Note: the PDK is modified. The flow below ran on ASAP7 with modified .lib files, in which the cells' delays, pin capacitances and power were randomly rescaled. The results are therefore not those of the original ASAP7. The other PDK files (.lef, .gds, wire RC) are unchanged.

<file path="config.mk">
export PLATFORM = asap7
export DESIGN_NAME = lwe_decrypt
export DESIGN_NICKNAME = d
export VERILOG_FILES = /design/src/rtl/lwe_pkg.sv /design/src/rtl/lwe_round_decode.sv /design/src/rtl/lwe_decrypt.sv
export SDC_FILE = /design/constraint.sdc
export NUM_CORES = 1
export LEC_CHECK = 0
export BUFFER_PORTS_ARGS = -buffer_cell BUFx2_ASAP7_75t_R
export CAP_MARGIN = 20
export CORE_MARGIN = 1
export CORE_UTILIZATION = 56
export CORNER = WC
export CTS_CLUSTER_DIAMETER = 5
export DETAILED_ROUTE_END_ITERATION = 16
export PLACE_DENSITY_LB_ADDON = 0.08
export SETUP_SLACK_MARGIN = 10.0
export SYNTH_ARGS = -nofsm -noshare
export SYNTH_HDL_FRONTEND = slang
export SYNTH_SLANG_ARGS = --single-unit
export WC_NLDM_LIB_FILES = /design/modified/asap7sc7p5t_AO_RVT_SS_nldm_211120.lib /design/modified/asap7sc7p5t_INVBUF_RVT_SS_nldm_220122.lib /design/modified/asap7sc7p5t_OA_RVT_SS_nldm_211120.lib /design/modified/asap7sc7p5t_SIMPLE_RVT_SS_nldm_211120.lib /design/modified/asap7sc7p5t_SEQ_RVT_SS_nldm_220123.lib
</file>
<file path="constraint.sdc">
# times in ps, capacitances in fF
create_clock -name clk -period 1338 [get_ports clk]
set_input_delay 66.9 -clock clk [delete_from_list [all_inputs] [get_ports clk]]
set_output_delay 66.9 -clock clk [all_outputs]
set_load 1 [all_outputs]
</file>
<file path="src/rtl/lwe_pkg.sv">
`default_nettype none
// ============================================================================
// Package     : lwe_pkg
// Description : Shared LWE helpers: modulus-derived constants (log2(q),
//               q/p step, decode shift) and the decrypt state encoding.
//               Used by both the encrypt and decrypt stages.
// Revision    : 1.0 - initial release
// ============================================================================
package lwe_pkg;

    // Decrypt controller states.
    typedef enum logic [1:0] {
        ST_IDLE  = 2'd0,
        ST_ACCUM = 2'd1,
        ST_ROUND = 2'd2,
        ST_OUT   = 2'd3
    } lwe_state_t;

    // Ceiling log2; moduli are powers of two so this is exact.
    function automatic int f_log2(input int value);
        int result;
        result = 0;
        for (int i = 0; i < 31; i++) begin
            if ((1 << i) < value) begin
                result = i + 1;
            end
        end
        return result;
    endfunction

    // Distance between adjacent plaintext points on the ciphertext ring.
    function automatic int f_delta(input int q, input int p);
        return q / p;
    endfunction

    // Right shift that maps a LOG_Q-bit value onto the plaintext alphabet.
    function automatic int f_shift(input int q, input int plaintext_width);
        return f_log2(q) - plaintext_width;
    endfunction

endpackage : lwe_pkg
`default_nettype wire

</file>
<file path="src/rtl/lwe_round_decode.sv">
`default_nettype none
// ============================================================================
// Module      : lwe_round_decode
// Description : Combinational rounding of a noisy phase v (mod q) to the
//               nearest multiple of DELTA = q/p, returned as the plaintext
//               index. Values just below q round up and wrap to 0.
// Revision    : 1.0 - initial release
// Ports       :
//   v          in   LOG_Q            phase b - <a,s> mod q
//   plaintext  out  PLAINTEXT_WIDTH  round(v / DELTA) mod p
// ============================================================================
module lwe_round_decode
    import lwe_pkg::*;
#(
    parameter int LOG_Q           = 10,
    parameter int PLAINTEXT_WIDTH = 6,
    parameter int DELTA           = 16
) (
    input  logic [LOG_Q-1:0]           v,
    output logic [PLAINTEXT_WIDTH-1:0] plaintext
);

    localparam int               c_SHIFT = f_shift(1 << LOG_Q, PLAINTEXT_WIDTH);
    localparam logic [LOG_Q-1:0] c_HALF  = LOG_Q'(DELTA / 2);

    // Sub-step fraction bits are discarded after the half-step bias is added.
    logic [c_SHIFT-1:0] w_frac_unused;

    // The add is LOG_Q bits wide, so the mod-q wrap falls out of truncation.
    assign {plaintext, w_frac_unused} = v + c_HALF;

endmodule : lwe_round_decode
`default_nettype wire

</file>
<file path="src/rtl/lwe_decrypt.sv">
`default_nettype none
// ============================================================================
// Module      : lwe_decrypt
// Description : Streaming LWE decryption. Accepts a_0..a_{n-1} paired with
//               s_0..s_{n-1}, then b, computes v = b - sum(a_i*s_i) mod q,
//               rounds to the nearest plaintext and presents it on a
//               valid/ready output.
// Revision    : 1.0 - initial release
// Ports       :
//   clk, rst_n     in   clock, asynchronous active-low reset
//   start          in   one-cycle pulse, begins a decryption (IDLE only)
//   busy           out  high from accepted start until output handshake
//   in_valid       in   ct_elem / sk_elem valid
//   in_ready       out  element accepted this cycle (high in ACCUM)
//   ct_elem        in   ciphertext element at index row
//   sk_elem        in   secret-key element s_row (ignored for b)
//   row            out  index of the next expected element
//   out_valid      out  plaintext_out valid
//   out_ready      in   consumer accepts output
//   plaintext_out  out  decrypted message
// ============================================================================
module lwe_decrypt
    import lwe_pkg::*;
#(
    parameter int PLAINTEXT_MODULUS  = 64,
    parameter int PLAINTEXT_WIDTH    = 6,
    parameter int DIMENSION          = 1,
    parameter int CIPHERTEXT_MODULUS = 1024,
    parameter int CIPHERTEXT_WIDTH   = 21
) (
    input  logic                        clk,
    input  logic                        rst_n,
    input  logic                        start,
    output logic                        busy,
    input  logic                        in_valid,
    output logic                        in_ready,
    input  logic [CIPHERTEXT_WIDTH-1:0] ct_elem,
    input  logic [CIPHERTEXT_WIDTH-1:0] sk_elem,
    output logic [DIMENSION:0]          row,
    output logic                        out_valid,
    input  logic                        out_ready,
    output logic [PLAINTEXT_WIDTH-1:0]  plaintext_out
);

    localparam int                 c_LOG_Q    = f_log2(CIPHERTEXT_MODULUS);
    localparam int                 c_DELTA    = f_delta(CIPHERTEXT_MODULUS, PLAINTEXT_MODULUS);
    localparam logic [DIMENSION:0] c_LAST_ROW = (DIMENSION + 1)'(DIMENSION);
    localparam logic [DIMENSION:0] c_ROW_ONE  = (DIMENSION + 1)'(1);

    lwe_state_t                 r_state;
    lwe_state_t                 w_state_next;
    logic [c_LOG_Q-1:0]         r_acc;
    logic [DIMENSION:0]         r_row;
    logic                       r_out_valid;
    logic [PLAINTEXT_WIDTH-1:0] r_plaintext;

    logic [c_LOG_Q-1:0]         w_ct_lo;
    logic [c_LOG_Q-1:0]         w_sk_lo;
    logic [c_LOG_Q-1:0]         w_prod;
    logic                       w_xfer;
    logic                       w_last;
    logic                       w_out_fire;
    logic [PLAINTEXT_WIDTH-1:0] w_decoded;

    // Only the low log2(q) bits of each element carry information.
    assign w_ct_lo = ct_elem[c_LOG_Q-1:0];
    assign w_sk_lo = sk_elem[c_LOG_Q-1:0];

    generate
        if (CIPHERTEXT_WIDTH > c_LOG_Q) begin : g_unused_hi
            logic w_unused_hi;
            assign w_unused_hi = ^{ct_elem[CIPHERTEXT_WIDTH-1:c_LOG_Q],
                                   sk_elem[CIPHERTEXT_WIDTH-1:c_LOG_Q]};
        end
    endgenerate

    // Product truncated to LOG_Q bits: the mod-q reduction is free for q = 2^k.
    assign w_prod     = w_ct_lo * w_sk_lo;
    assign in_ready   = (r_state == ST_ACCUM);
    assign w_xfer     = in_valid && in_ready;
    assign w_last     = (r_row == c_LAST_ROW);
    assign w_out_fire = r_out_valid && out_ready;

    assign busy          = (r_state != ST_IDLE);
    assign row           = r_row;
    assign out_valid     = r_out_valid;
    assign plaintext_out = r_plaintext;

    lwe_round_decode #(
        .LOG_Q           (c_LOG_Q),
        .PLAINTEXT_WIDTH (PLAINTEXT_WIDTH),
        .DELTA           (c_DELTA)
    ) u_round_decode (
        .v         (r_acc),
        .plaintext (w_decoded)
    );

    // State register
    always_ff @(posedge clk or negedge rst_n) begin
        if (!rst_n) begin
            r_state <= ST_IDLE;
        end else begin
            r_state <= w_state_next;
        end
    end

    // Next-state logic; start is only honoured from IDLE, so a pulse during
    // an operation or on the output handshake cycle is dropped.
    always_comb begin
        w_state_next = r_state;
        case (r_state)
            ST_IDLE:  if (start)              w_state_next = ST_ACCUM;
            ST_ACCUM: if (w_xfer && w_last)   w_state_next = ST_ROUND;
            ST_ROUND:                         w_state_next = ST_OUT;
            ST_OUT:   if (w_out_fire)         w_state_next = ST_IDLE;
            default:                          w_state_next = ST_IDLE;
        endcase
    end

    // Datapath: MAC accumulator, row counter and output register.
    always_ff @(posedge clk or negedge rst_n) begin
        if (!rst_n) begin
            r_acc       <= '0;
            r_row       <= '0;
            r_out_valid <= 1'b0;
            r_plaintext <= '0;
        end else begin
            case (r_state)
                ST_IDLE: begin
                    if (start) begin
                        r_acc <= '0;
                        r_row <= '0;
                    end
                end
                ST_ACCUM: begin
                    if (w_xfer) begin
                        // a-elements subtract a_i*s_i; the final element is b.
                        if (w_last) begin
                            r_acc <= r_acc + w_ct_lo;
                        end else begin
                            r_acc <= r_acc - w_prod;
                        end
                        r_row <= r_row + c_ROW_ONE;
                    end
                end
                ST_ROUND: begin
                    r_plaintext <= w_decoded;
                    r_out_valid <= 1'b1;
                end
                ST_OUT: begin
                    if (w_out_fire) begin
                        r_out_valid <= 1'b0;
                        r_row       <= '0;
                    end
                end
                default: begin
                    r_out_valid <= 1'b0;
                end
            endcase
        end
    end

endmodule : lwe_decrypt
`default_nettype wire

</file>
<file path="asap7_excerpts/config.mk">
# Excerpt of asap7/config.mk
# The design's config.mk overrides what is set with ?=.
export DONT_USE_CELLS          = *x1p*_ASAP7* *xp*_ASAP7*
export DONT_USE_CELLS          += SDF* ICG*
export IO_PLACER_H             ?= M4
export IO_PLACER_V             ?= M5
export PLACE_DENSITY ?= 0.60
export MIN_ROUTING_LAYER       ?= M2
export MIN_CLK_ROUTING_LAYER   ?= M4
export MAX_ROUTING_LAYER       ?= M7
</file>
<file path="asap7_excerpts/tech.lef">
# Excerpt of asap7/lef/asap7_tech_1x_201209.lef
LAYER M1
  TYPE ROUTING ;
  DIRECTION VERTICAL ;
  PITCH 0.036 ;
  WIDTH 0.018 ;
END M1
LAYER M2
  TYPE ROUTING ;
  DIRECTION HORIZONTAL ;
  WIDTH 0.018 ;
  PITCH 0.045 0.036 ;
END M2
LAYER M3
  TYPE ROUTING ;
  DIRECTION VERTICAL ;
  PITCH 0.036 ;
  WIDTH 0.018 ;
END M3
LAYER M4
  TYPE ROUTING ;
  DIRECTION HORIZONTAL ;
  PITCH 0.048 ;
  WIDTH 0.024 ;
END M4
LAYER M5
  TYPE ROUTING ;
  DIRECTION VERTICAL ;
  PITCH 0.048 ;
  WIDTH 0.024 ;
END M5
LAYER M6
  TYPE ROUTING ;
  DIRECTION HORIZONTAL ;
  PITCH 0.064 ;
  WIDTH 0.032 ;
END M6
LAYER M7
  TYPE ROUTING ;
  DIRECTION VERTICAL ;
  PITCH 0.064 ;
  WIDTH 0.032 ;
  TYPE ROUTING ;
  DIRECTION VERTICAL ;
END M7
# Excerpt of asap7/lef/asap7sc7p5t_28_R_1x_220121a.lef
SITE asap7sc7p5t
  CLASS CORE ;
  SIZE 0.054 BY 0.270 ;
END asap7sc7p5t
</file>
<file path="asap7_excerpts/setRC.tcl">
# Excerpt of asap7/setRC.tcl
# kohm/um and fF/um, for estimates until the routed wires are extracted.
set_layer_rc -layer M2 -resistance 4.62311E-02 -capacitance 1.84542E-01
set_layer_rc -layer M3 -resistance 3.63251E-02 -capacitance 1.53955E-01
set_layer_rc -layer M4 -resistance 2.03083E-02 -capacitance 1.89434E-01
set_layer_rc -layer M5 -resistance 1.93005E-02 -capacitance 1.71593E-01
set_layer_rc -layer M6 -resistance 1.18619E-02 -capacitance 1.76146E-01
set_layer_rc -layer M7 -resistance 1.25311E-02 -capacitance 1.47030E-01
set_wire_rc -signal -resistance 3.23151E-02 -capacitance 1.73323E-01
set_wire_rc -clock -resistance 5.13971E-02 -capacitance 1.44549E-01
</file>
<file path="asap7_excerpts/modified/cells.lib">
/* modified .lib: these are not the original PDK's values */
/* An excerpt, not the whole library; the values are the modified ones that the flow read. It holds,
   for a selection of cell families, the type with the most instances after synthesis of run 1. It
   also covers part of the worst setup path after synthesis of run 1. Delay tables are given for
   some arcs of that path, cut to the rows and columns near its slews and loads. Where several
   tables fit an arc's edges, the slowest sets its delay; tables that set no delay on this path are
   left out. The other tables are samples, cut to their first index points. Units and nominal
   conditions, the same in each file, are given once. Other cells, attributes and tables are
   omitted. */
/* /design/modified/asap7sc7p5t_AO_RVT_SS_nldm_211120.lib (modified) */
library (asap7sc7p5t_AO_RVT_SS_nldm_211120) {
  delay_model : table_lookup;
  capacitive_load_unit (1,ff);
  leakage_power_unit : "1pW";
  time_unit : "1ps";
  voltage_unit : "1V";
  nom_voltage : 0.63;
  lu_table_template (delay_template_7x7_x1) {
    variable_1 : input_net_transition;
    variable_2 : total_output_net_capacitance;
  }
  cell (AO21x1_ASAP7_75t_R) {
    area : 0.08748;
    leakage_power () {
      value : 1499.84;
    }
    pin (Y) {
      direction : output;
      function : "(A1 * A2) + (B)";
    }
    pin (A1) {
      direction : input;
      capacitance : 0.4682;
    }
    pin (A2) {
      direction : input;
      capacitance : 0.480709;
    }
    pin (B) {
      direction : input;
      capacitance : 0.481518;
    }
  }
  cell (AOI21x1_ASAP7_75t_R) {
    area : 0.11664;
    pin (Y) {
      direction : output;
      function : "(!A1 * !B) + (!A2 * !B)";
      timing () {
        related_pin : "B";
        timing_sense : negative_unate;
        timing_type : combinational;
        when : "(A1 * !A2)";
        cell_fall (delay_template_7x7_x1) {
          index_1 ("10, 20, 40, 80");
          index_2 ("0.36, 0.72");
          values ( \
            "14.3894, 16.6249", \
            "19.0145, 21.9008", \
            "25.4488, 29.515", \
            "34.4566, 39.9337" \
          );
        }
      }
    }
    pin (A1) {
      direction : input;
      capacitance : 0.9368;
    }
    pin (A2) {
      direction : input;
      capacitance : 0.80567;
    }
    pin (B) {
      direction : input;
      capacitance : 0.970378;
    }
  }
}
/* /design/modified/asap7sc7p5t_INVBUF_RVT_SS_nldm_220122.lib (modified) */
library (asap7sc7p5t_INVBUF_RVT_SS_nldm_211120) {
  lu_table_template (delay_template_7x7_x1) {
    variable_1 : input_net_transition;
    variable_2 : total_output_net_capacitance;
  }
  cell (BUFx2_ASAP7_75t_R) {
    area : 0.0729;
    leakage_power () {
      value : 1848.18;
    }
    pin (Y) {
      direction : output;
      function : "A";
      timing () {
        related_pin : "A";
        timing_sense : positive_unate;
        timing_type : combinational;
        cell_fall (delay_template_7x7_x1) {
          index_1 ("5, 10, 20");
          index_2 ("5.76, 11.52");
          values ( \
            "56.734, 77.125", \
            "59.0581, 79.4699", \
            "64.1652, 84.613" \
          );
        }
      }
    }
    pin (A) {
      direction : input;
      capacitance : 0.62806;
    }
  }
  cell (INVx1_ASAP7_75t_R) {
    area : 0.04374;
    leakage_power () {
      value : 572.798;
    }
    pin (Y) {
      direction : output;
      function : "!A";
      timing () {
        related_pin : "A";
        timing_sense : negative_unate;
        timing_type : combinational;
        cell_fall (delay_template_7x7_x1) {
          index_1 ("20, 40, 80, 160");
          index_2 ("1.44, 2.88");
          values ( \
            "18.6443, 26.1994", \
            "25.4162, 34.4781", \
            "34.8353, 47.55", \
            "47.3794, 64.8998" \
          );
        }
      }
    }
    pin (A) {
      direction : input;
      capacitance : 0.625067;
    }
  }
}
/* /design/modified/asap7sc7p5t_OA_RVT_SS_nldm_211120.lib (modified) */
library (asap7sc7p5t_OA_RVT_SS_nldm_211120) {
  lu_table_template (delay_template_7x7_x1) {
    variable_1 : input_net_transition;
    variable_2 : total_output_net_capacitance;
  }
  cell (OA21x2_ASAP7_75t_R) {
    area : 0.10206;
    leakage_power () {
      value : 2695.33;
    }
    pin (Y) {
      direction : output;
      function : "(A1 * B) + (A2 * B)";
      timing () {
        related_pin : "A1";
        timing_sense : positive_unate;
        timing_type : combinational;
        cell_fall (delay_template_7x7_x1) {
          index_1 ("5, 10, 20");
          index_2 ("1.44, 2.88");
          values ( \
            "37.8036, 43.3102", \
            "39.0964, 44.5997", \
            "41.4832, 47.0029" \
          );
        }
      }
    }
    pin (A1) {
      direction : input;
      capacitance : 0.677167;
    }
    pin (A2) {
      direction : input;
      capacitance : 0.71666;
    }
    pin (B) {
      direction : input;
      capacitance : 0.701723;
    }
  }
}
/* /design/modified/asap7sc7p5t_SIMPLE_RVT_SS_nldm_211120.lib (modified) */
library (asap7sc7p5t_SIMPLE_RVT_SS_nldm_211120) {
  lu_table_template (delay_template_7x7_x1) {
    variable_1 : input_net_transition;
    variable_2 : total_output_net_capacitance;
  }
  power_lut_template (power_template_7x7_x1) {
    variable_1 : input_transition_time;
    variable_2 : total_output_net_capacitance;
  }
  cell (AND2x2_ASAP7_75t_R) {
    area : 0.08748;
    leakage_power () {
      value : 1897.11;
    }
    pin (Y) {
      direction : output;
      function : "(A * B)";
      timing () {
        related_pin : "A";
        timing_sense : positive_unate;
        timing_type : combinational;
        cell_fall (delay_template_7x7_x1) {
          index_1 ("20, 40, 80");
          index_2 ("1.44, 2.88");
          values ( \
            "52.3552, 59.4826", \
            "63.4671, 70.5678", \
            "81.6603, 89.1132" \
          );
        }
      }
    }
    pin (A) {
      direction : input;
      capacitance : 0.425121;
    }
    pin (B) {
      direction : input;
      capacitance : 0.465869;
    }
  }
  cell (FAx1_ASAP7_75t_R) {
    area : 0.20412;
    leakage_power () {
      value : 2356.74;
    }
    pin (CON) {
      direction : output;
      function : "(!A * !B) + (!A * !CI) + (!B * !CI)";
      internal_power () {
        related_pin : "CI";
        when : "(!A * B)";
        rise_power (power_template_7x7_x1) {
          index_1 ("5, 10");
          index_2 ("0.72, 1.44, 2.88");
          values ( \
            "0.109901, 0.110292, 0.110807", \
            "0.109231, 0.109907, 0.110551" \
          );
        }
      }
    }
    pin (SN) {
      direction : output;
      function : "(A * B * !CI) + (A * !B * CI) + (!A * B * CI) + (!A * !B * !CI)";
      timing () {
        related_pin : "A";
        timing_sense : positive_unate;
        timing_type : combinational;
        when : "(B * !CI)";
        cell_fall (delay_template_7x7_x1) {
          index_1 ("10, 20, 40");
          index_2 ("2.88, 5.76");
          values ( \
            "139.798, 237.316", \
            "143.312, 240.528", \
            "149.2, 246.958" \
          );
        }
      }
    }
    pin (A) {
      direction : input;
      capacitance : 1.69823;
    }
    pin (B) {
      direction : input;
      capacitance : 1.85817;
    }
    pin (CI) {
      direction : input;
      capacitance : 1.41006;
    }
  }
  cell (NAND2x1_ASAP7_75t_R) {
    area : 0.08748;
    leakage_power () {
      value : 917.91;
    }
    pin (Y) {
      direction : output;
      function : "(!A) + (!B)";
    }
    pin (A) {
      direction : input;
      capacitance : 0.924899;
    }
    pin (B) {
      direction : input;
      capacitance : 0.924444;
    }
  }
  cell (NAND2x2_ASAP7_75t_R) {
    area : 0.1458;
    pin (Y) {
      direction : output;
      function : "(!A) + (!B)";
      timing () {
        related_pin : "B";
        timing_sense : negative_unate;
        timing_type : combinational;
        cell_rise (delay_template_7x7_x1) {
          index_1 ("20, 40");
          index_2 ("1.44, 2.88, 5.76");
          values ( \
            "27.622, 35.0938, 50.0693", \
            "36.2993, 46.1409, 61.5963" \
          );
        }
      }
    }
    pin (A) {
      direction : input;
      capacitance : 1.79122;
    }
    pin (B) {
      direction : input;
      capacitance : 1.91095;
    }
  }
  cell (NOR2x1_ASAP7_75t_R) {
    area : 0.08748;
    leakage_power () {
      value : 879.144;
    }
    pin (Y) {
      direction : output;
      function : "(!A * !B)";
      timing () {
        related_pin : "A";
        timing_sense : negative_unate;
        timing_type : combinational;
        cell_rise (delay_template_7x7_x1) {
          index_1 ("5, 10");
          index_2 ("0.72, 1.44, 2.88");
          values ( \
            "13.108, 17.4791, 26.1259", \
            "14.6422, 19.0457, 27.728" \
          );
        }
      }
    }
    pin (A) {
      direction : input;
      capacitance : 0.968411;
    }
    pin (B) {
      direction : input;
      capacitance : 0.984324;
    }
  }
  cell (OR3x1_ASAP7_75t_R) {
    area : 0.08748;
    leakage_power () {
      value : 1406.04;
    }
    pin (Y) {
      direction : output;
      function : "(A) + (B) + (C)";
      timing () {
        related_pin : "B";
        timing_sense : positive_unate;
        timing_type : combinational;
        cell_fall (delay_template_7x7_x1) {
          index_1 ("20, 40");
          index_2 ("0.72, 1.44, 2.88");
          values ( \
            "44.707, 50.1166, 58.9644", \
            "48.9724, 54.3963, 63.2065" \
          );
        }
      }
    }
    pin (A) {
      direction : input;
      capacitance : 0.593113;
    }
    pin (B) {
      direction : input;
      capacitance : 0.551775;
    }
    pin (C) {
      direction : input;
      capacitance : 0.552338;
    }
  }
  cell (TIEHIx1_ASAP7_75t_R) {
    area : 0.04374;
    leakage_power () {
      value : 1.35422;
    }
    pin (H) {
      direction : output;
      function : "1";
    }
  }
  cell (XNOR2x2_ASAP7_75t_R) {
    area : 0.16038;
    leakage_power () {
      value : 3181.56;
    }
    pin (Y) {
      direction : output;
      function : "(A * B) + (!A * !B)";
      timing () {
        related_pin : "A";
        timing_sense : positive_unate;
        timing_type : combinational;
        when : "B";
        cell_rise (delay_template_7x7_x1) {
          index_1 ("5, 10, 20");
          index_2 ("1.44, 2.88");
          values ( \
            "33.8372, 40.0819", \
            "35.2415, 41.4883", \
            "38.0092, 44.2446" \
          );
        }
      }
      internal_power () {
        related_pin : "B";
        when : "!A";
        rise_power (power_template_7x7_x1) {
          index_1 ("5, 10");
          index_2 ("1.44, 2.88");
          values ( \
            "0.303634, 0.307966", \
            "0.300855, 0.305096" \
          );
        }
      }
    }
    pin (A) {
      direction : input;
      capacitance : 1.01948;
    }
    pin (B) {
      direction : input;
      capacitance : 0.970434;
    }
  }
}
/* /design/modified/asap7sc7p5t_SEQ_RVT_SS_nldm_220123.lib (modified) */
library (asap7sc7p5t_SEQ_RVT_SS_nldm_220123) {
  lu_table_template (delay_template_7x7) {
    variable_1 : input_net_transition;
    variable_2 : total_output_net_capacitance;
  }
  power_lut_template (passive_power_template_7x1) {
    variable_1 : input_transition_time;
  }
  cell (DFFASRHQNx1_ASAP7_75t_R) {
    area : 0.37908;
    leakage_power () {
      value : 3443.78;
    }
    pin (QN) {
      direction : output;
      function : "IQN";
      timing () {
        related_pin : "CLK";
        timing_sense : non_unate;
        timing_type : rising_edge;
        cell_rise (delay_template_7x7) {
          index_1 ("5, 10");
          index_2 ("0.72, 1.44, 2.88");
          values ( \
            "68.6241, 76.0231, 88.2922", \
            "70.3003, 77.7127, 89.9783" \
          );
        }
      }
    }
    pin (CLK) {
      direction : input;
      capacitance : 0.47738;
      internal_power () {
        when : "(!D * !RESETN * !SETN * !QN)";
        rise_power (passive_power_template_7x1) {
          index_1 ("5, 10, 20");
          values ( \
            "0.144342, 0.143273, 0.14158" \
          );
        }
      }
    }
    pin (D) {
      direction : input;
      capacitance : 0.580592;
    }
    pin (RESETN) {
      direction : input;
      capacitance : 0.774428;
    }
    pin (SETN) {
      direction : input;
      capacitance : 1.12905;
    }
    ff (IQN,IQNN) {
      clear : "!SETN";
      clocked_on : "CLK";
      next_state : "!D";
      preset : "!RESETN";
    }
  }
}
</file>
# results with the modified .lib
# [Word level (Yosys, flattened, before mapping)]
# Cells that the tools add are included.
[op_classes] reduce_logical=12 n_mul=1 bitwise_logic=0 n_mux=13 div_mod_pow=0 magnitude_cmp=0 shifts=0 eq_ne=8 addsub=4
[op_table] op="10-bit 2-to-1 mux" n=3
[op_table] op="10-bit case mux with 2 select lines" n=1
[op_table] op="10-bit adder" n=1
[op_table] op="10-bit by 4-bit adder with 10-bit output, second input constant" n=1
[op_table] op="10-bit by 10-bit multiplier with 10-bit output" n=1
[op_table] op="2-bit 2-to-1 mux" n=5
[op_table] op="10-bit subtractor" n=1
[op_table] op="2-bit case mux with 4 select lines" n=1
[op_table] op="2-bit case mux with 3 select lines" n=1
[op_table] op="3-bit AND reduction" n=2
[op_table] op="2-bit nonzero test" n=3
[op_table] op="2-bit by 1-bit equality test with 1-bit output, second input constant" n=2
[op_table] op="2-bit equality test, second input constant" n=2
[op_table] op="2-bit by 1-bit != test with 1-bit output, second input constant" n=2
[op_table] op="2-bit != test, second input constant" n=2
[op_table] op="4-bit AND reduction" n=1
[op_table] op="1-bit logical AND" n=3
[op_table] op="3-bit nonzero test" n=1
[op_table] op="2-bit by 1-bit adder with 2-bit output, second input constant" n=1
[op_table] op="2-bit logical NOT" n=1
[op_table] op="1-bit case mux with 2 select lines" n=1
[op_table] op="2-bit AND reduction" n=1
[op_table] op="1-bit 2-to-1 mux" n=1
[word_totals] ramBits=0 mem_count=0 reg_bits=21 latchBits=0 wordCells=43 rom_bits=0

# [Logic depth before layout (Yosys ltp)]
# Gate-level depths: netlist of run 1.
[logic_depth] ltp_word=5 mapped_depth=18

# [Cells and area by module]
# From an unflattened synthesis of run 1, not the netlist that was laid out.
[unflattened] cells_unflattened=385 hier_area_um2=48.304
[modules_own_cells] mod="lwe_decrypt" n_inst=1 area_per_inst_um2=46.846 seq_area_each_um2=7.961 cells_per_inst=374
[modules_own_cells] mod="lwe_round_decode" n_inst=1 area_per_inst_um2=1.458 seq_area_each_um2=0.000 cells_per_inst=11

# [Worst setup path before layout of run 1]
# OpenSTA, ideal clock, no wires.
[synth_timing] kind="input port to flip-flop" from="in sk_elem[1]" to="reg r_acc[7]" arrival_ps=1141.2 setup_slack_ps=185.7 path_stages=16 required_time_ps=1326.9 path_buffers=2 cell_sequence="BUFx2 AND2x2 FAx1 INVx1 AND3x1 FAx1 FAx1 INVx1 FAx1 AND2x2 OR3x1 OA21x2 NAND2x2 AOI21x1 AO221x1 BUFx3"
[synth_via] elab_chain_cells=5
[synth_rtl] element="start: declaration" line="lwe_decrypt.sv:38" rtl="input logic [CIPHERTEXT_WIDTH-1:0] sk_elem,"
[synth_rtl] element="10-bit by 10-bit multiplier with 10-bit output" line="lwe_decrypt.sv:78" rtl="assign w_prod = w_ct_lo * w_sk_lo;"
[synth_rtl] element="10-bit subtractor" line="lwe_decrypt.sv:141" rtl="r_acc <= r_acc - w_prod;"
[synth_rtl] element="10-bit 2-to-1 mux" line="lwe_decrypt.sv:138" rtl="if (w_last) begin"
[synth_rtl] element="10-bit 2-to-1 mux" line="lwe_decrypt.sv:136" rtl="if (w_xfer) begin"
[synth_rtl] element="10-bit case mux with 2 select lines" line="lwe_decrypt.sv:128" rtl="case (r_state)"
[synth_rtl] element="end signal: assignment" line="lwe_decrypt.sv:139" rtl="r_acc <= r_acc + w_ct_lo;"
[synth_rtl] element="end signal: assignment" line="lwe_decrypt.sv:141"
[synth_rtl] element="end: declaration" line="lwe_decrypt.sv:52" rtl="logic [c_LOG_Q-1:0] r_acc;"
# No other way between the ends. The select of a mux whose other input is x is not followed.
# A chain may end at the register's enable or synchronous reset.

# [Worst setup path in the final report of run 1]
[layout_timing] from="reg r_acc[3]" to="reg r_acc[8]"
[layout_via] elab_chain_cells=4 word_cells_on_any_way=5 classes_between="add/sub: 2; mux: 3"
[layout_rtl] element="10-bit subtractor / 10-bit adder (equally long branches)" line="lwe_decrypt.sv:141, lwe_decrypt.sv:139"
[layout_rtl] element="10-bit 2-to-1 mux (*)" line="lwe_decrypt.sv:138"
[layout_rtl] element="10-bit 2-to-1 mux (*)" line="lwe_decrypt.sv:136"
[layout_rtl] element="10-bit case mux with 2 select lines (*)" line="lwe_decrypt.sv:128"
# Every way passes the cells marked *; elsewhere a longest branch is shown, timed or not. The select of a mux whose other input is x is not followed.

# [Use of the excerpt's cells after synthesis of run 1]
[synth_cells_by_type] cell_type="INVx1" n=50 total_area_um2=2.187
[synth_cells_by_type] cell_type="NAND2x1" n=46 total_area_um2=4.024
[synth_cells_by_type] cell_type="AND2x2" n=40 total_area_um2=3.499
[synth_cells_by_type] cell_type="XNOR2x2" n=39 total_area_um2=6.255
[synth_cells_by_type] cell_type="FAx1" n=38 total_area_um2=7.757
[synth_cells_by_type] cell_type="AO21x1" n=22 total_area_um2=1.925
[synth_cells_by_type] cell_type="DFFASRHQNx1" n=21 total_area_um2=7.961
[synth_cells_by_type] cell_type="OR3x1" n=10 total_area_um2=0.875
[synth_cells_by_type] cell_type="BUFx2" n=7 total_area_um2=0.510
[synth_cells_by_type] cell_type="OA21x2" n=5 total_area_um2=0.510
[synth_cells_by_type] cell_type="AOI21x1" n=3 total_area_um2=0.350
[synth_cells_by_type] cell_type="NOR2x1" n=3 total_area_um2=0.262
[synth_cells_by_type] cell_type="NAND2x2" n=1 total_area_um2=0.146
[synth_cells_by_type] cell_type="TIEHIx1" n=1 total_area_um2=0.044
[synth_cells_by_type] cell_type="types not in the excerpt (25)" n=84 total_area_um2=10.687
[synth_cells_by_type] cell_type="all cells" n=370 total_area_um2=46.991

# [Worst setup path after synthesis of run 1, arc by arc]
# OpenSTA, ideal clock, no wires.
[synth_path_start] kind="input port to flip-flop" input_arrival_ps=66.9
[synth_arcs] cell_type="BUFx2" arc="A->Y" edges="fall->fall" input_transition_ps=0.0 output_load_fF=6.91 cell_delay_ps=58.5 out_arrival_ps=125.4
[synth_arcs] cell_type="AND2x2" arc="A->Y" edges="fall->fall" input_transition_ps=57.9 output_load_fF=1.83 cell_delay_ps=73.5 out_arrival_ps=198.9
[synth_arcs] cell_type="FAx1" arc="CI->SN" edges="fall->fall" input_transition_ps=27.9 output_load_fF=2.66 cell_delay_ps=136.5 out_arrival_ps=335.4
[synth_arcs] cell_type="INVx1" arc="A->Y" edges="fall->rise" input_transition_ps=101.1 output_load_fF=0.49 cell_delay_ps=27.6 out_arrival_ps=363.0
[synth_arcs] cell_type="AND3x1" arc="B->Y" edges="rise->rise" input_transition_ps=35.1 output_load_fF=1.86 cell_delay_ps=74.6 out_arrival_ps=437.6
[synth_arcs] cell_type="FAx1" arc="B->SN" edges="rise->fall" input_transition_ps=55.5 output_load_fF=1.41 cell_delay_ps=104.0 out_arrival_ps=541.6
[synth_arcs] cell_type="FAx1" arc="CI->CON" edges="fall->rise" input_transition_ps=76.0 output_load_fF=0.63 cell_delay_ps=52.0 out_arrival_ps=593.7
[synth_arcs] cell_type="INVx1" arc="A->Y" edges="rise->fall" input_transition_ps=74.6 output_load_fF=1.69 cell_delay_ps=35.7 out_arrival_ps=629.4
[synth_arcs] cell_type="FAx1" arc="A->SN" edges="fall->fall" input_transition_ps=37.7 output_load_fF=3.14 cell_delay_ps=157.3 out_arrival_ps=786.7
[synth_arcs] cell_type="AND2x2" arc="B->Y" edges="fall->fall" input_transition_ps=123.5 output_load_fF=1.59 cell_delay_ps=91.3 out_arrival_ps=878.1
[synth_arcs] cell_type="OR3x1" arc="B->Y" edges="fall->fall" input_transition_ps=31.1 output_load_fF=0.68 cell_delay_ps=46.8 out_arrival_ps=924.8
[synth_arcs] cell_type="OA21x2" arc="A1->Y" edges="fall->fall" input_transition_ps=18.1 output_load_fF=2.36 cell_delay_ps=44.6 out_arrival_ps=969.4
[synth_arcs] cell_type="NAND2x2" arc="B->Y" edges="fall->rise" input_transition_ps=23.4 output_load_fF=0.97 cell_delay_ps=26.5 out_arrival_ps=995.9
[synth_arcs] cell_type="AOI21x1" arc="B->Y" edges="rise->fall" input_transition_ps=36.6 output_load_fF=0.41 cell_delay_ps=24.9 out_arrival_ps=1020.8
[synth_arcs] cell_type="AO221x1" arc="C->Y" edges="fall->fall" input_transition_ps=25.9 output_load_fF=0.73 cell_delay_ps=76.0 out_arrival_ps=1096.7
[synth_arcs] cell_type="BUFx3" arc="A->Y" edges="fall->fall" input_transition_ps=30.0 output_load_fF=0.57 cell_delay_ps=44.4 out_arrival_ps=1141.2
[synth_path_end] arrival_ps=1141.2 required_time_ps=1326.9 setup_slack_ps=185.7

# results with the modified .lib
==> Implementation_results.wiki, run 1 <==
{| class="wikitable"
! Metric !! Value
|-
| Slew Limit Headroom || 0.337
|-
| Number of buffers created by CTS || 3
|-
| Post-synthesis instance area || 47.0 µm²
|-
| Maximum frequency from static timing analysis || 0.834 GHz
|-
| DRC violation count after routing || 0
|-
| PortBufs || 35
|-
| Count of max-cap constraint violations || 0
|-
| Launching point of the worst reg2reg path || r_acc[3]
|-
| Post-synthesis average cell area || 0.127 µm²
|-
| Final Core Density || 0.633
|-
| Number of endpoints with negative hold slack in the final report || 8
|-
| Post-Route Hold Slack || -0.381 ps
|-
| Detailed placer's ending HPWL || 676 µm
|-
| DR WL/cell || 1.62 µm
|-
| Transition time at the pin with the least slew margin || 212 ps
|-
| Area used by sequential logic in the layout || 7.96 µm²
|-
| Clock Sinks || 21
|-
| Effective utilization at floorplan || 0.578
|-
| Final Net Count || 504
|-
| Top flip-flop cell by instance count after synthesis || DFFASRHQNx1_ASAP7_75t_R
|-
| Library cells used by synthesis || 39
|-
| Vertical die dimension || 11.2 µm
|-
| Most area-hungry cell type in the Yosys netlist || DFFASRHQNx1_ASAP7_75t_R
|-
| Non-filler instance count after layout || 484
|-
| RSZ-0062 raised after global routing || no
|-
| Pwr/cell area || 4220 nW/µm²
|-
| Max-slew violation count || 0
|-
| Minimum period implied by the final worst setup slack || 1200 ps
|-
| Hold crit path type || in -> async
|-
| Post-Route Setup TNS || 0 ps
|-
| Total track usage || 0.0822
|-
| Multi-input gate area || 35.3 µm²
|-
| Number of cells traversed by the worst register-to-register path || 15
|-
| Via total after detailed routing || 3,080
|-
| Final clock skew || 12.9 ps
|-
| TritonCTS clock tree || done
|-
| Vias in the first global route || 3,046
|-
| FFs w/ async S/R, synth || 1.00
|-
| Remaining global-route overflow || 0
|-
| Largest net degree at the start of global routing || 22
|-
| Overall die area || 125 µm²
|-
| Setup Buffers After CTS || 0
|-
| Total of warnings raised by yosys || 1
|-
| Most numerous cell types in the synthesized netlist || INVx1_ASAP7_75t_R, NAND2x1_ASAP7_75t_R, AND2x2_ASAP7_75t_R
|-
| Worst EP required || 1441 ps
|-
| CP Capture Type || flip-flop
|-
| Worst reg2reg path endpoint || r_acc[8]
|-
| Std-Cell Rows || 33
|-
| Clock latency on the worst-skew pair || 107 ps
|-
| Total routed wirelength || 784 µm
|-
| Last weighted congestion value of the routability-driven placer || 0.566
|-
| Pre-antenna DRT Iters || 3
|-
| Element type at the critical path start || flip-flop
|-
| Worst reg-to-reg setup slack || 138 ps
|-
| Max clock buf depth || 2
|-
| Fraction of the cycle the final worst path needs || 0.897
|-
| Proportion of netlist area held by the largest area contributor || 0.169
|-
| Number of placed instances with taps included || 479
|-
| Antenna diode count || 0
|-
| Sequential share of the synthesized area || 0.169
|-
| Post-synthesis register bit count || 21
|-
| Number of cells produced by synthesis || 370
|-
| Count of H-tree levels built during CTS || 1
|-
| Layout cell share with drive strength beyond 1 || 0.402
|-
| Cell with the most instances after synthesis || INVx1_ASAP7_75t_R
|-
| Post-cts resize count || 0
|-
| Critical Path Fanout Max || 8
|-
| Clock Root Buffer || BUFx2_ASAP7_75t_R
|-
| Arrival @ worst endpoint || 1303 ps
|-
| Type of the worst setup path || reg -> reg
|-
| Growth of design area from synthesis to finish || 9.50%
|-
| Clock transition time at the flip-flop clock pins of the worst setup and hold paths || 85 ps
|-
| Number of inserted filler cells in the final layout || 472
|-
| Global-route wire length before repair || 1.35 mm
|-
| I/O pins || 58
|-
| Biggest area contributors in the synthesized netlist || DFFASRHQNx1_ASAP7_75t_R, FAx1_ASAP7_75t_R, XNOR2x2_ASAP7_75t_R, NAND2x1_ASAP7_75t_R, AND2x2_ASAP7_75t_R
|-
| Reported leakage power || 414 nW
|-
| Routed Antenna Nets || 0
|-
| Starting DRT DRC Count || 95
|-
| Die W || 11.2 µm
|-
| Placeable core area || 81.3 µm²
|-
| Peak supply drop || 0.00145 V
|-
| Status || complete, but fails checks
|-
| Average via count per standard cell || 6.36
|-
| Violations in the final reports || hold timing
|-
| Final setup fails || 0
|}
[layer usage]
| layer | part of all wire | global-route usage | vias to the layer above | routed length (µm) |
|---|---|---|---|---|
| M4 | 0.079 | 0.0156 | 16 | 62 |
| M5 | 0.022 | 0.0212 | 0 | 17 |
| M7 | 0 | 0 | - | 0 |
| M3 | 0.53 | 0.175 | 145 | 413 |
| M2 | 0.37 | 0.186 | 1773 | 291 |
| M6 | 0 | 0 | 0 | 0 |
| M1 | - | - | 1146 | - |
[critical path: stages (launching register included)]
cell	delay [ps]
DFFASRHQNx1_ASAP7_75t_R	148
INVx1_ASAP7_75t_R	104
FAx1_ASAP7_75t_R	110
NAND2x1_ASAP7_75t_R	51
FAx1_ASAP7_75t_R	157
INVx1_ASAP7_75t_R	44
FAx1_ASAP7_75t_R	48
FAx1_ASAP7_75t_R	68
FAx1_ASAP7_75t_R	71
MAJx2_ASAP7_75t_R	66
MAJx2_ASAP7_75t_R	55
MAJx2_ASAP7_75t_R	52
MAJx2_ASAP7_75t_R	51
XNOR2x2_ASAP7_75t_R	45
AO22x1_ASAP7_75t_R	60
AO21x2_ASAP7_75t_R	63
[logic make-up (layout without fill, tap and decap cells)]
| family | after synthesis | in the layout | share of synthesized area |
|---|---|---|---|
| and+or+nand+nor | 124 | 124 | 0.237 |
| AOI/OAI and AO/OA | 48 | 48 | 0.110 |
| adders and majority gates | 52 | 52 | 0.204 |
| xor gates and xnor gates | 58 | 58 | 0.200 |
| DFF | 21 | 21 | 0.169 |
| other | 1 | 21 | 0.000931 |
| buffers and inverters | 66 | 94 | 0.0785 |
[worst max path at each step]
| stage | startpoint | to | slack [ps] | cells past startpoint |
|---|---|---|---|---|
| 3_3_place_gp | sk_elem[1] | r_acc[9] | 118 | 15 |
| 3_5_place_dp | sk_elem[1] | r_acc[9] | 105 | 15 |
| 5_1_grt | r_acc[3] | r_acc[8] | 92 | 15 |
| 2_1_floorplan | sk_elem[1] | r_acc[7] | 186 | 16 |
| 6_report | r_acc[3] | r_acc[8] | 138 | 15 |
| 4_1_cts | r_acc[3] | r_acc[8] | 136 | 15 |
[per-stage QoR]
stage / worst slack [ps] / power (mW) / cell area [µm²] / hold WS [ps]
floorplan: 186 / 0.196 / 47.9 / 41.2
detailed placement: 105 / 0.212 / 51.1 / 106
global placement: 118 / 0.211 / 51.1 / 102
global route: 92.2 / 0.229 / 51.5 / 3.59
CTS: 136 / 0.218 / 51.4 / 1.80
finish: 138 / 0.217 / 51.5 / -0.381
[power by group]
group / leakage, nW / switching [mW] / internal [mW]
combinational: 369 / 0.0918 / 0.0917
sequential: 41.1 / 0.0106 / 0.0163
clock: 3.06 / 0.00468 / 0.00155
total: 414 / 0.107 / 0.110
[layout by cell type, fill, tap and decap left out, types with 4 or more instances in the layout]
| cell type | instances |
|---|---|
| AND2x2_ASAP7_75t_R | 40 |
| AND3x1_ASAP7_75t_R | 13 |
| AND4x1_ASAP7_75t_R | 5 |
| AO21x1_ASAP7_75t_R | 22 |
| BUFx2_ASAP7_75t_R | 40 |
| DFFASRHQNx1_ASAP7_75t_R | 21 |
| FAx1_ASAP7_75t_R | 38 |
| INVx1_ASAP7_75t_R | 51 |
| MAJx2_ASAP7_75t_R | 14 |
| NAND2x1_ASAP7_75t_R | 46 |
| OA21x2_ASAP7_75t_R | 5 |
| OR2x2_ASAP7_75t_R | 4 |
| OR3x1_ASAP7_75t_R | 10 |
| TIEHIx1_ASAP7_75t_R | 21 |
| XNOR2x1_ASAP7_75t_R | 8 |
| XNOR2x2_ASAP7_75t_R | 39 |
| XOR2x2_ASAP7_75t_R | 11 |
[flip-flops by register name, summed over array words and instances, names as in the netlist]
name / flops
out_valid: 1
plaintext_out: 6
r_acc: 10
r_state: 2
row: 2
[what timing repair did]
| action | in CTS | in global routing |
|---|---|---|
| endpoints found under the setup margin | 0 | 0 |
| hold buffers | 0 | 1 |
| endpoints found under the hold margin | 0 | 1 |
[cell type report]
type                       instances  area share
tap                               66      0.0374
tie                               21      0.0179
timing repair buffer              37      0.0524
clock buffer                       3     0.00425
multi-input combinational        282       0.686
clock inverter                     1    0.000850
sequential                        21       0.155
inverter                          53      0.0465
Power figures use the tool's default switching activity.
==> inputs of run 2 (changes only) <==
Settings changed: RECOVER_POWER set to 100.
# results with the modified .lib
==> Implementation_results.wiki, run 2 (same netlist as run 1, synthesis figures left out) <==
{| class="wikitable"
! Metric !! Value
|-
| Pwr/cell area || 4200 nW/µm² (was 4220 nW/µm²)
|-
| Clock Root Buffer || BUFx2_ASAP7_75t_R (unchanged)
|-
| Type of the worst setup path || reg -> reg (unchanged)
|-
| Last weighted congestion value of the routability-driven placer || 0.566 (unchanged)
|-
| TritonCTS clock tree || done (unchanged)
|-
| Via total after detailed routing || 3,035 (was 3,080)
|-
| Largest register FFs || 10 (unchanged)
|-
| PortBufs || 35 (unchanged)
|-
| Area post-placement || 51.1 µm² (unchanged)
|-
| Fraction of the cycle the final worst path needs || 0.894 (was 0.897)
|-
| Final clock skew || 10.4 ps (was 12.9 ps)
|-
| Final Net Count || 504 (unchanged)
|-
| Total track usage || 0.0822 (unchanged)
|-
| Element type at the critical path start || flip-flop (unchanged)
|-
| Max-slew violation count || 0 (unchanged)
|-
| Switching Share || 0.494 (was 0.493)
|-
| Total routed wirelength || 783 µm (was 784 µm)
|-
| Post-cts resize count || 0 (unchanged)
|-
| Average via count per standard cell || 6.27 (was 6.36)
|-
| Maximum frequency from static timing analysis || 0.836 GHz (was 0.834 GHz)
|-
| CP Capture Type || flip-flop (unchanged)
|-
| Placeable core area || 81.3 µm² (unchanged)
|-
| Fin worst setup slack || 142 ps (was 138 ps)
|-
| Clock Sinks || 21 (unchanged)
|-
| Global-route wire length before repair || 1.35 mm (unchanged)
|-
| Number of cells traversed by the worst register-to-register path || 15 (unchanged)
|-
| Commonest cells after routing, fill and taps aside || INVx1_ASAP7_75t_R, NAND2x1_ASAP7_75t_R, AND2x2_ASAP7_75t_R (was INVx1_ASAP7_75t_R, NAND2x1_ASAP7_75t_R, AND2x2_ASAP7_75t_R, BUFx2_ASAP7_75t_R, XNOR2x2_ASAP7_75t_R)
|-
| Starting DRT DRC Count || 96 (was 95)
|-
| Clock transition time at the flip-flop clock pins of the worst setup and hold paths || 81 ps (was 85 ps)
|-
| Final Cell Area || 51.4 µm² (was 51.5 µm²)
|-
| Setup slack after placement || 105 ps (unchanged)
|-
| Layout cell share with drive strength beyond 1 || 0.397 (was 0.402)
|-
| Reported leakage power || 412 nW (was 414 nW)
|-
| Arrival @ worst endpoint || 1300 ps (was 1303 ps)
|-
| Number of endpoints with negative hold slack in the final report || 0 (was 8)
|-
| Status || finished, final reports clean (was complete, but fails checks)
|-
| DRC violation count after routing || 0 (unchanged)
|-
| Clock latency on the worst-skew pair || 105 ps (was 107 ps)
|-
| Worst EP required || 1442 ps (was 1441 ps)
|-
| Peak supply drop || 0.00144 V (was 0.00145 V)
|-
| Die W || 11.2 µm (unchanged)
|-
| Count of max-cap constraint violations || 0 (unchanged)
|-
| Transition time at the pin with the least slew margin || 208 ps (was 212 ps)
|-
| Vias in the first global route || 3,046 (unchanged)
|-
| Growth of design area from synthesis to finish || 9.31% (was 9.50%)
|-
| Final Core Density || 0.632 (was 0.633)
|-
| Detailed-routed wire length on M4 || 62 µm (unchanged)
|-
| Slew Limit Headroom || 0.350 (was 0.337)
|-
| Overall die area || 125 µm² (unchanged)
|-
| Remaining global-route overflow || 0 (unchanged)
|-
| Detailed-routing wirelength on M2 || 292 µm (was 291 µm)
|-
| Pre-antenna DRT Iters || 4 (was 3)
|-
| Critical Path Fanout Max || 8 (unchanged)
|-
| DR WL/cell || 1.62 µm (about the same)
|-
| Routed Antenna Nets || 0 (unchanged)
|-
| Max clock buf depth || 2 (unchanged)
|-
| Hold crit path type || in -> async (unchanged)
|-
| Effective utilization at floorplan || 0.578 (unchanged)
|-
| Overall power consumption || 0.216 mW (was 0.217 mW)
|-
| Detailed placer's ending HPWL || 676 µm (unchanged)
|-
| Final setup fails || 0 (unchanged)
|-
| Minimum period implied by the final worst setup slack || 1196 ps (was 1200 ps)
|-
| RSZ-0062 raised after global routing || no (unchanged)
|-
| Internal Power || 0.109 mW (was 0.110 mW)
|-
| Vertical die dimension || 11.2 µm (unchanged)
|-
| Number of buffers created by CTS || 3 (unchanged)
|-
| Part of the power in the clock network || 0.029 (about the same)
|-
| Largest net degree at the start of global routing || 22 (unchanged)
|-
| Count of H-tree levels built during CTS || 1 (unchanged)
|-
| Share of total power in sequential cells || 0.124 (about the same)
|-
| Sw Pwr || 0.107 mW (about the same)
|-
| Length of routed M3 wiring || 410 µm (was 413 µm)
|-
| I/O pins || 58 (unchanged)
|-
| Most common cell after layout, fill and taps aside || INVx1_ASAP7_75t_R (unchanged)
|-
| Combinational group share of total power || 0.847 (about the same)
|-
| Highest metal used || M5 (unchanged)
|-
| Std-Cell Rows || 33 (unchanged)
|-
| Post-Route Setup TNS || 0 ps (unchanged)
|-
| Antenna diode count || 0 (unchanged)
|-
| Register with the most flip-flops || r_acc (unchanged)
|}
## run 2: cell count changes in the layout (fill, tap and decap cells not counted)
| cell | before | now |
|---|---|---|
| AND2x2_ASAP7_75t_R | 40 | 41 |
| AND2x4_ASAP7_75t_R | 1 | 0 |
| AO22x1_ASAP7_75t_R | 1 | 2 |
| AO22x2_ASAP7_75t_R | 1 | 0 |
| INVx1_ASAP7_75t_R | 51 | 52 |
| INVx2_ASAP7_75t_R | 2 | 1 |
## run 2: worst paths after layout
path | from | end | slack (ps)
setup / recovery | r_acc[3] | r_acc[8] | 142
hold / removal | rst_n | r_acc[0] | 0.5
setup reg to reg | r_acc[3] | r_acc[8] | 142
hold reg to reg | row[0] | row[0] | 100
max in group asynchronous | rst_n | r_acc[9] | 1289
min in group clk | out_ready | out_valid | 25
## run 2: stage by stage
step                      hold slack [ps]  instances
after floorplan                      41.2        390
final                               0.469        484
after global placement                102        479
after CTS                            1.80        483
after global routing                 3.59        484
after detailed placement              106        479
## run 2: power by group through the flow
stage / Clock, mW / Combinational, mW / Sequential (mW)
2_1_floorplan: 0 / 0.171 / 0.0242
3_3_place_gp: 0 / 0.184 / 0.0271
3_5_place_dp: 0 / 0.185 / 0.0272
4_1_cts: 0.00625 / 0.185 / 0.0270
5_1_grt: 0.00669 / 0.193 / 0.0276
6_report: 0.00617 / 0.183 / 0.0268
## run 2: layout make-up
type / count / area (µm²)
timing repair buffer: 37 / 2.70
clock inverter: 1 / 0.0437
sequential: 21 / 7.96
fill: 475 / 29.9
tap: 66 / 1.92
inverter: 53 / 2.38
tie: 21 / 0.919
clock buffer: 3 / 0.219
multi-input combinational: 282 / 35.2
## run 2: timing repair
item                      4_1_cts  5_1_grt
setup buffers                   0        0
hold endpoints to repair        0        1
hold buffers                    0        1
## run 2: metal layers
layer / vias up / track usage
M1: 1146 / -
M2: 1742 / 0.186
M3: 129 / 0.175
M4: 18 / 0.0156
M5: 0 / 0.0212
M6: 0 / 0
M7: - / 0
## run 2: critical path, cell delays in order, from the launching register on
cell	delay (ps)
DFFASRHQNx1_ASAP7_75t_R	147
INVx1_ASAP7_75t_R	105
FAx1_ASAP7_75t_R	110
NAND2x1_ASAP7_75t_R	51
FAx1_ASAP7_75t_R	157
INVx1_ASAP7_75t_R	44
FAx1_ASAP7_75t_R	48
FAx1_ASAP7_75t_R	68
FAx1_ASAP7_75t_R	71
MAJx2_ASAP7_75t_R	66
MAJx2_ASAP7_75t_R	55
MAJx2_ASAP7_75t_R	52
MAJx2_ASAP7_75t_R	51
XNOR2x2_ASAP7_75t_R	45
AO22x1_ASAP7_75t_R	60
AO21x2_ASAP7_75t_R	63
==> inputs of run 3 (changes only) <==
Settings changed: BUFFER_PORTS_ARGS -buffer_cell BUFx2_ASAP7_75t_R to unset, CORE_MARGIN 1 to 2.5, DONT_BUFFER_PORTS set to 1.
Clock period 1338 ps to 1510 ps, I/O delays scaled along.
# results with the modified .lib
==> Implementation_results.wiki, run 3 (same netlist as run 1, synthesis figures left out) <==
{| class="wikitable"
! Metric !! Value
|-
| Status || finished, final reports clean (unchanged)
|-
| Final setup fails || 0 (unchanged)
|-
| TritonCTS clock tree || done (unchanged)
|-
| Worst reg-to-reg setup slack || 308 ps (was 142 ps)
|-
| Die W || 14.2 µm (was 11.2 µm)
|-
| Overall power consumption || 0.187 mW (was 0.216 mW)
|-
| Pre-antenna DRT Iters || 4 (unchanged)
|-
| Clock Sinks || 21 (unchanged)
|-
| Count of max-cap constraint violations || 0 (unchanged)
|-
| Reported leakage power || 378 nW (was 412 nW)
|-
| Worst reg2reg path endpoint || r_acc[8] (unchanged)
|-
| Placeable core area || 80.8 µm² (was 81.3 µm²)
|-
| CP Capture Type || flip-flop (unchanged)
|-
| Number of endpoints with negative hold slack in the final report || 0 (unchanged)
|-
| Kind of cell adding the most delay to the critical path || adder cells (unchanged)
|-
| Fraction of the cycle the final worst path needs || 0.796 (was 0.894)
|-
| Routed Antenna Nets || 0 (unchanged)
|-
| DR WL/cell || 1.88 µm (was 1.62 µm)
|-
| Starting DRT DRC Count || 73 (was 96)
|-
| RSZ-0062 raised after global routing || no (unchanged)
|-
| Post-Route Setup TNS || 0 ps (unchanged)
|-
| Via total after detailed routing || 2,975 (was 3,035)
|-
| Critical Path Fanout Max || 8 (unchanged)
|-
| Last weighted congestion value of the routability-driven placer || 0.560 (was 0.566)
|-
| Total routed wirelength || 847 µm (was 783 µm)
|-
| Clock Root Buffer || BUFx2_ASAP7_75t_R (unchanged)
|-
| Non-filler instance count after layout || 451 (was 484)
|-
| Final clock skew || 11.9 ps (was 10.4 ps)
|-
| Total track usage || 0.0524 (was 0.0822)
|-
| Number of inserted filler cells in the final layout || 496 (was 475)
|-
| Fin worst setup slack || 308 ps (was 142 ps)
|-
| Final Net Count || 471 (was 504)
|-
| Hold crit path type || in -> async (unchanged)
|-
| Growth of design area from synthesis to finish || 4.19% (was 9.31%)
|-
| Clock latency on the worst-skew pair || 107 ps (was 105 ps)
|-
| Area post-placement || 48.5 µm² (was 51.1 µm²)
|-
| I/O pins || 58 (unchanged)
|-
| PortBufs || 0 (was 35)
|-
| CP bufs+invs || 2 (unchanged)
|-
| Peak supply drop || 0.00109 V (was 0.00144 V)
|-
| Register with the most flip-flops || r_acc (unchanged)
|-
| Std-Cell Rows || 33 (unchanged)
|-
| Worst EP required || 1614 ps (was 1442 ps)
|-
| DRC violation count after routing || 0 (unchanged)
|-
| Slew Limit Headroom || 0.334 (was 0.350)
|-
| Vertical die dimension || 14.2 µm (was 11.2 µm)
|-
| Average via count per standard cell || 6.60 (was 6.27)
|-
| Number of placed instances with taps included || 443 (was 479)
|-
| Overall die area || 201 µm² (was 125 µm²)
|-
| Launching point of the worst reg2reg path || r_acc[3] (unchanged)
|-
| Layout cell share with drive strength beyond 1 || 0.345 (was 0.397)
|-
| Minimum period implied by the final worst setup slack || 1202 ps (was 1196 ps)
|-
| Cell seen most often among critical-path stages || FAx1_ASAP7_75t_R (unchanged)
|-
| Max clock buf depth || 2 (unchanged)
|-
| Type of the worst setup path || reg -> reg (unchanged)
|-
| Final Cell Area || 49.0 µm² (was 51.4 µm²)
|-
| Remaining global-route overflow || 0 (unchanged)
|-
| Cell with the biggest individual delay on the critical path || DFFASRHQNx1_ASAP7_75t_R (was FAx1_ASAP7_75t_R)
|-
| Most common cell after layout, fill and taps aside || INVx1_ASAP7_75t_R (unchanged)
|-
| Transition time at the pin with the least slew margin || 213 ps (was 208 ps)
|-
| Setup slack after placement || 318 ps (was 105 ps)
|-
| Number of buffers created by CTS || 3 (unchanged)
|-
| Largest net degree at the start of global routing || 22 (unchanged)
|-
| Setup Buffers After CTS || 0 (unchanged)
|-
| Post-cts resize count || 0 (unchanged)
|-
| Vias in the first global route || 2,916 (was 3,046)
|-
| Global-route wire length before repair || 1.39 mm (was 1.35 mm)
|-
| CP Cell Sequence || INVx1, FAx1, NAND2x1, FAx1, INVx1, FAx1, FAx1, FAx1, MAJx2, MAJx2, MAJx2, MAJx2, XNOR2x2, AO22x1, AO21x2 (unchanged)
|-
| Effective utilization at floorplan || 0.581 (was 0.578)
|-
| Antenna diode count || 0 (unchanged)
|-
| Element type at the critical path start || flip-flop (unchanged)
|-
| Maximum frequency from static timing analysis || 0.832 GHz (was 0.836 GHz)
|-
| Max-slew violation count || 0 (unchanged)
|-
| Pwr/cell area || 3820 nW/µm² (was 4200 nW/µm²)
|-
| Count of H-tree levels built during CTS || 1 (unchanged)
|-
| Arrival @ worst endpoint || 1305 ps (was 1300 ps)
|-
| Detailed placer's ending HPWL || 733 µm (was 676 µm)
|-
| Commonest cells after routing, fill and taps aside || INVx1_ASAP7_75t_R, NAND2x1_ASAP7_75t_R, AND2x2_ASAP7_75t_R (unchanged)
|-
| Number of cells traversed by the worst register-to-register path || 15 (unchanged)
|-
| Stage delay of the slowest cell on the critical path || 147 ps (was 157 ps)
|-
| Largest register FFs || 10 (unchanged)
|-
| Clock transition time at the flip-flop clock pins of the worst setup and hold paths || 83 ps (was 81 ps)
|}
==> run 3: changes by cell type in the layout (fill, tap and decap cells not counted), sizes merged <==
cell  delta
BUF     -33
==> run 3: worst max path at each step <==
stage                          start       end  cells after the start
after global placement      r_acc[3]  r_acc[8]                     15
after detailed placement    r_acc[3]  r_acc[8]                     15
after CTS                   r_acc[3]  r_acc[8]                     15
final                       r_acc[3]  r_acc[8]                     15
after global routing        r_acc[3]  r_acc[8]                     15
after floorplan           sk_elem[1]  r_acc[7]                     16
==> run 3: cell type report <==
cell class                      instances  area (µm²)  area share
Clock inverter                          1      0.0437    0.000893
Inverter                               53        2.38      0.0485
Sequential cell                        21        7.96       0.163
Tie cell                               21       0.919      0.0188
Timing Repair Buffer                    4       0.292     0.00596
Multi-Input combinational cell        282        35.2       0.719
Clock buffer                            3       0.219     0.00447
Tap cell                               66        1.92      0.0393
==> run 3: worst reg2reg max path, stage by stage, from the launching register on <==
cell and delay (ps):
DFFASRHQNx1_ASAP7_75t_R 147, INVx1_ASAP7_75t_R 106, FAx1_ASAP7_75t_R 116, NAND2x1_ASAP7_75t_R 68, FAx1_ASAP7_75t_R 136, INVx1_ASAP7_75t_R 45
FAx1_ASAP7_75t_R 48, FAx1_ASAP7_75t_R 69, FAx1_ASAP7_75t_R 71, MAJx2_ASAP7_75t_R 66, MAJx2_ASAP7_75t_R 55, MAJx2_ASAP7_75t_R 52
MAJx2_ASAP7_75t_R 51, XNOR2x2_ASAP7_75t_R 45, AO22x1_ASAP7_75t_R 62, AO21x2_ASAP7_75t_R 63
==> run 3: timing repair <==
action                                  in CTS  in global routing
hold endpoints to repair                    25                  0
hold buffers                                 4                  0
endpoints found under the setup margin       0                  0
==> run 3: report_power, final <==
part           switching [mW]  total, mW  internal [mW]  leakage, nW
combinational          0.0794      0.158         0.0782          334
sequential            0.00925     0.0237         0.0144         41.1
clock                 0.00413    0.00551        0.00138         3.06
==> run 3: layer usage <==
metal	wire [µm]	global-route usage	vias up	part of all wire
M1	-	-	1080	-
M2	306	0.115	1730	0.36
M3	415	0.107	144	0.49
M4	93	0.0174	19	0.11
M5	30	0.0149	2	0.035
M6	0	0	0	0
M7	0	0	-	0
==> run 3: through the flow <==
step / util / hold slack [ps]
floorplan: - / 49.8
global placement: 0.600 / 50.8
detailed placement: 0.600 / 51.0
CTS: 0.607 / 8.71
global route: 0.606 / 5.75
finish: 0.606 / 7.25
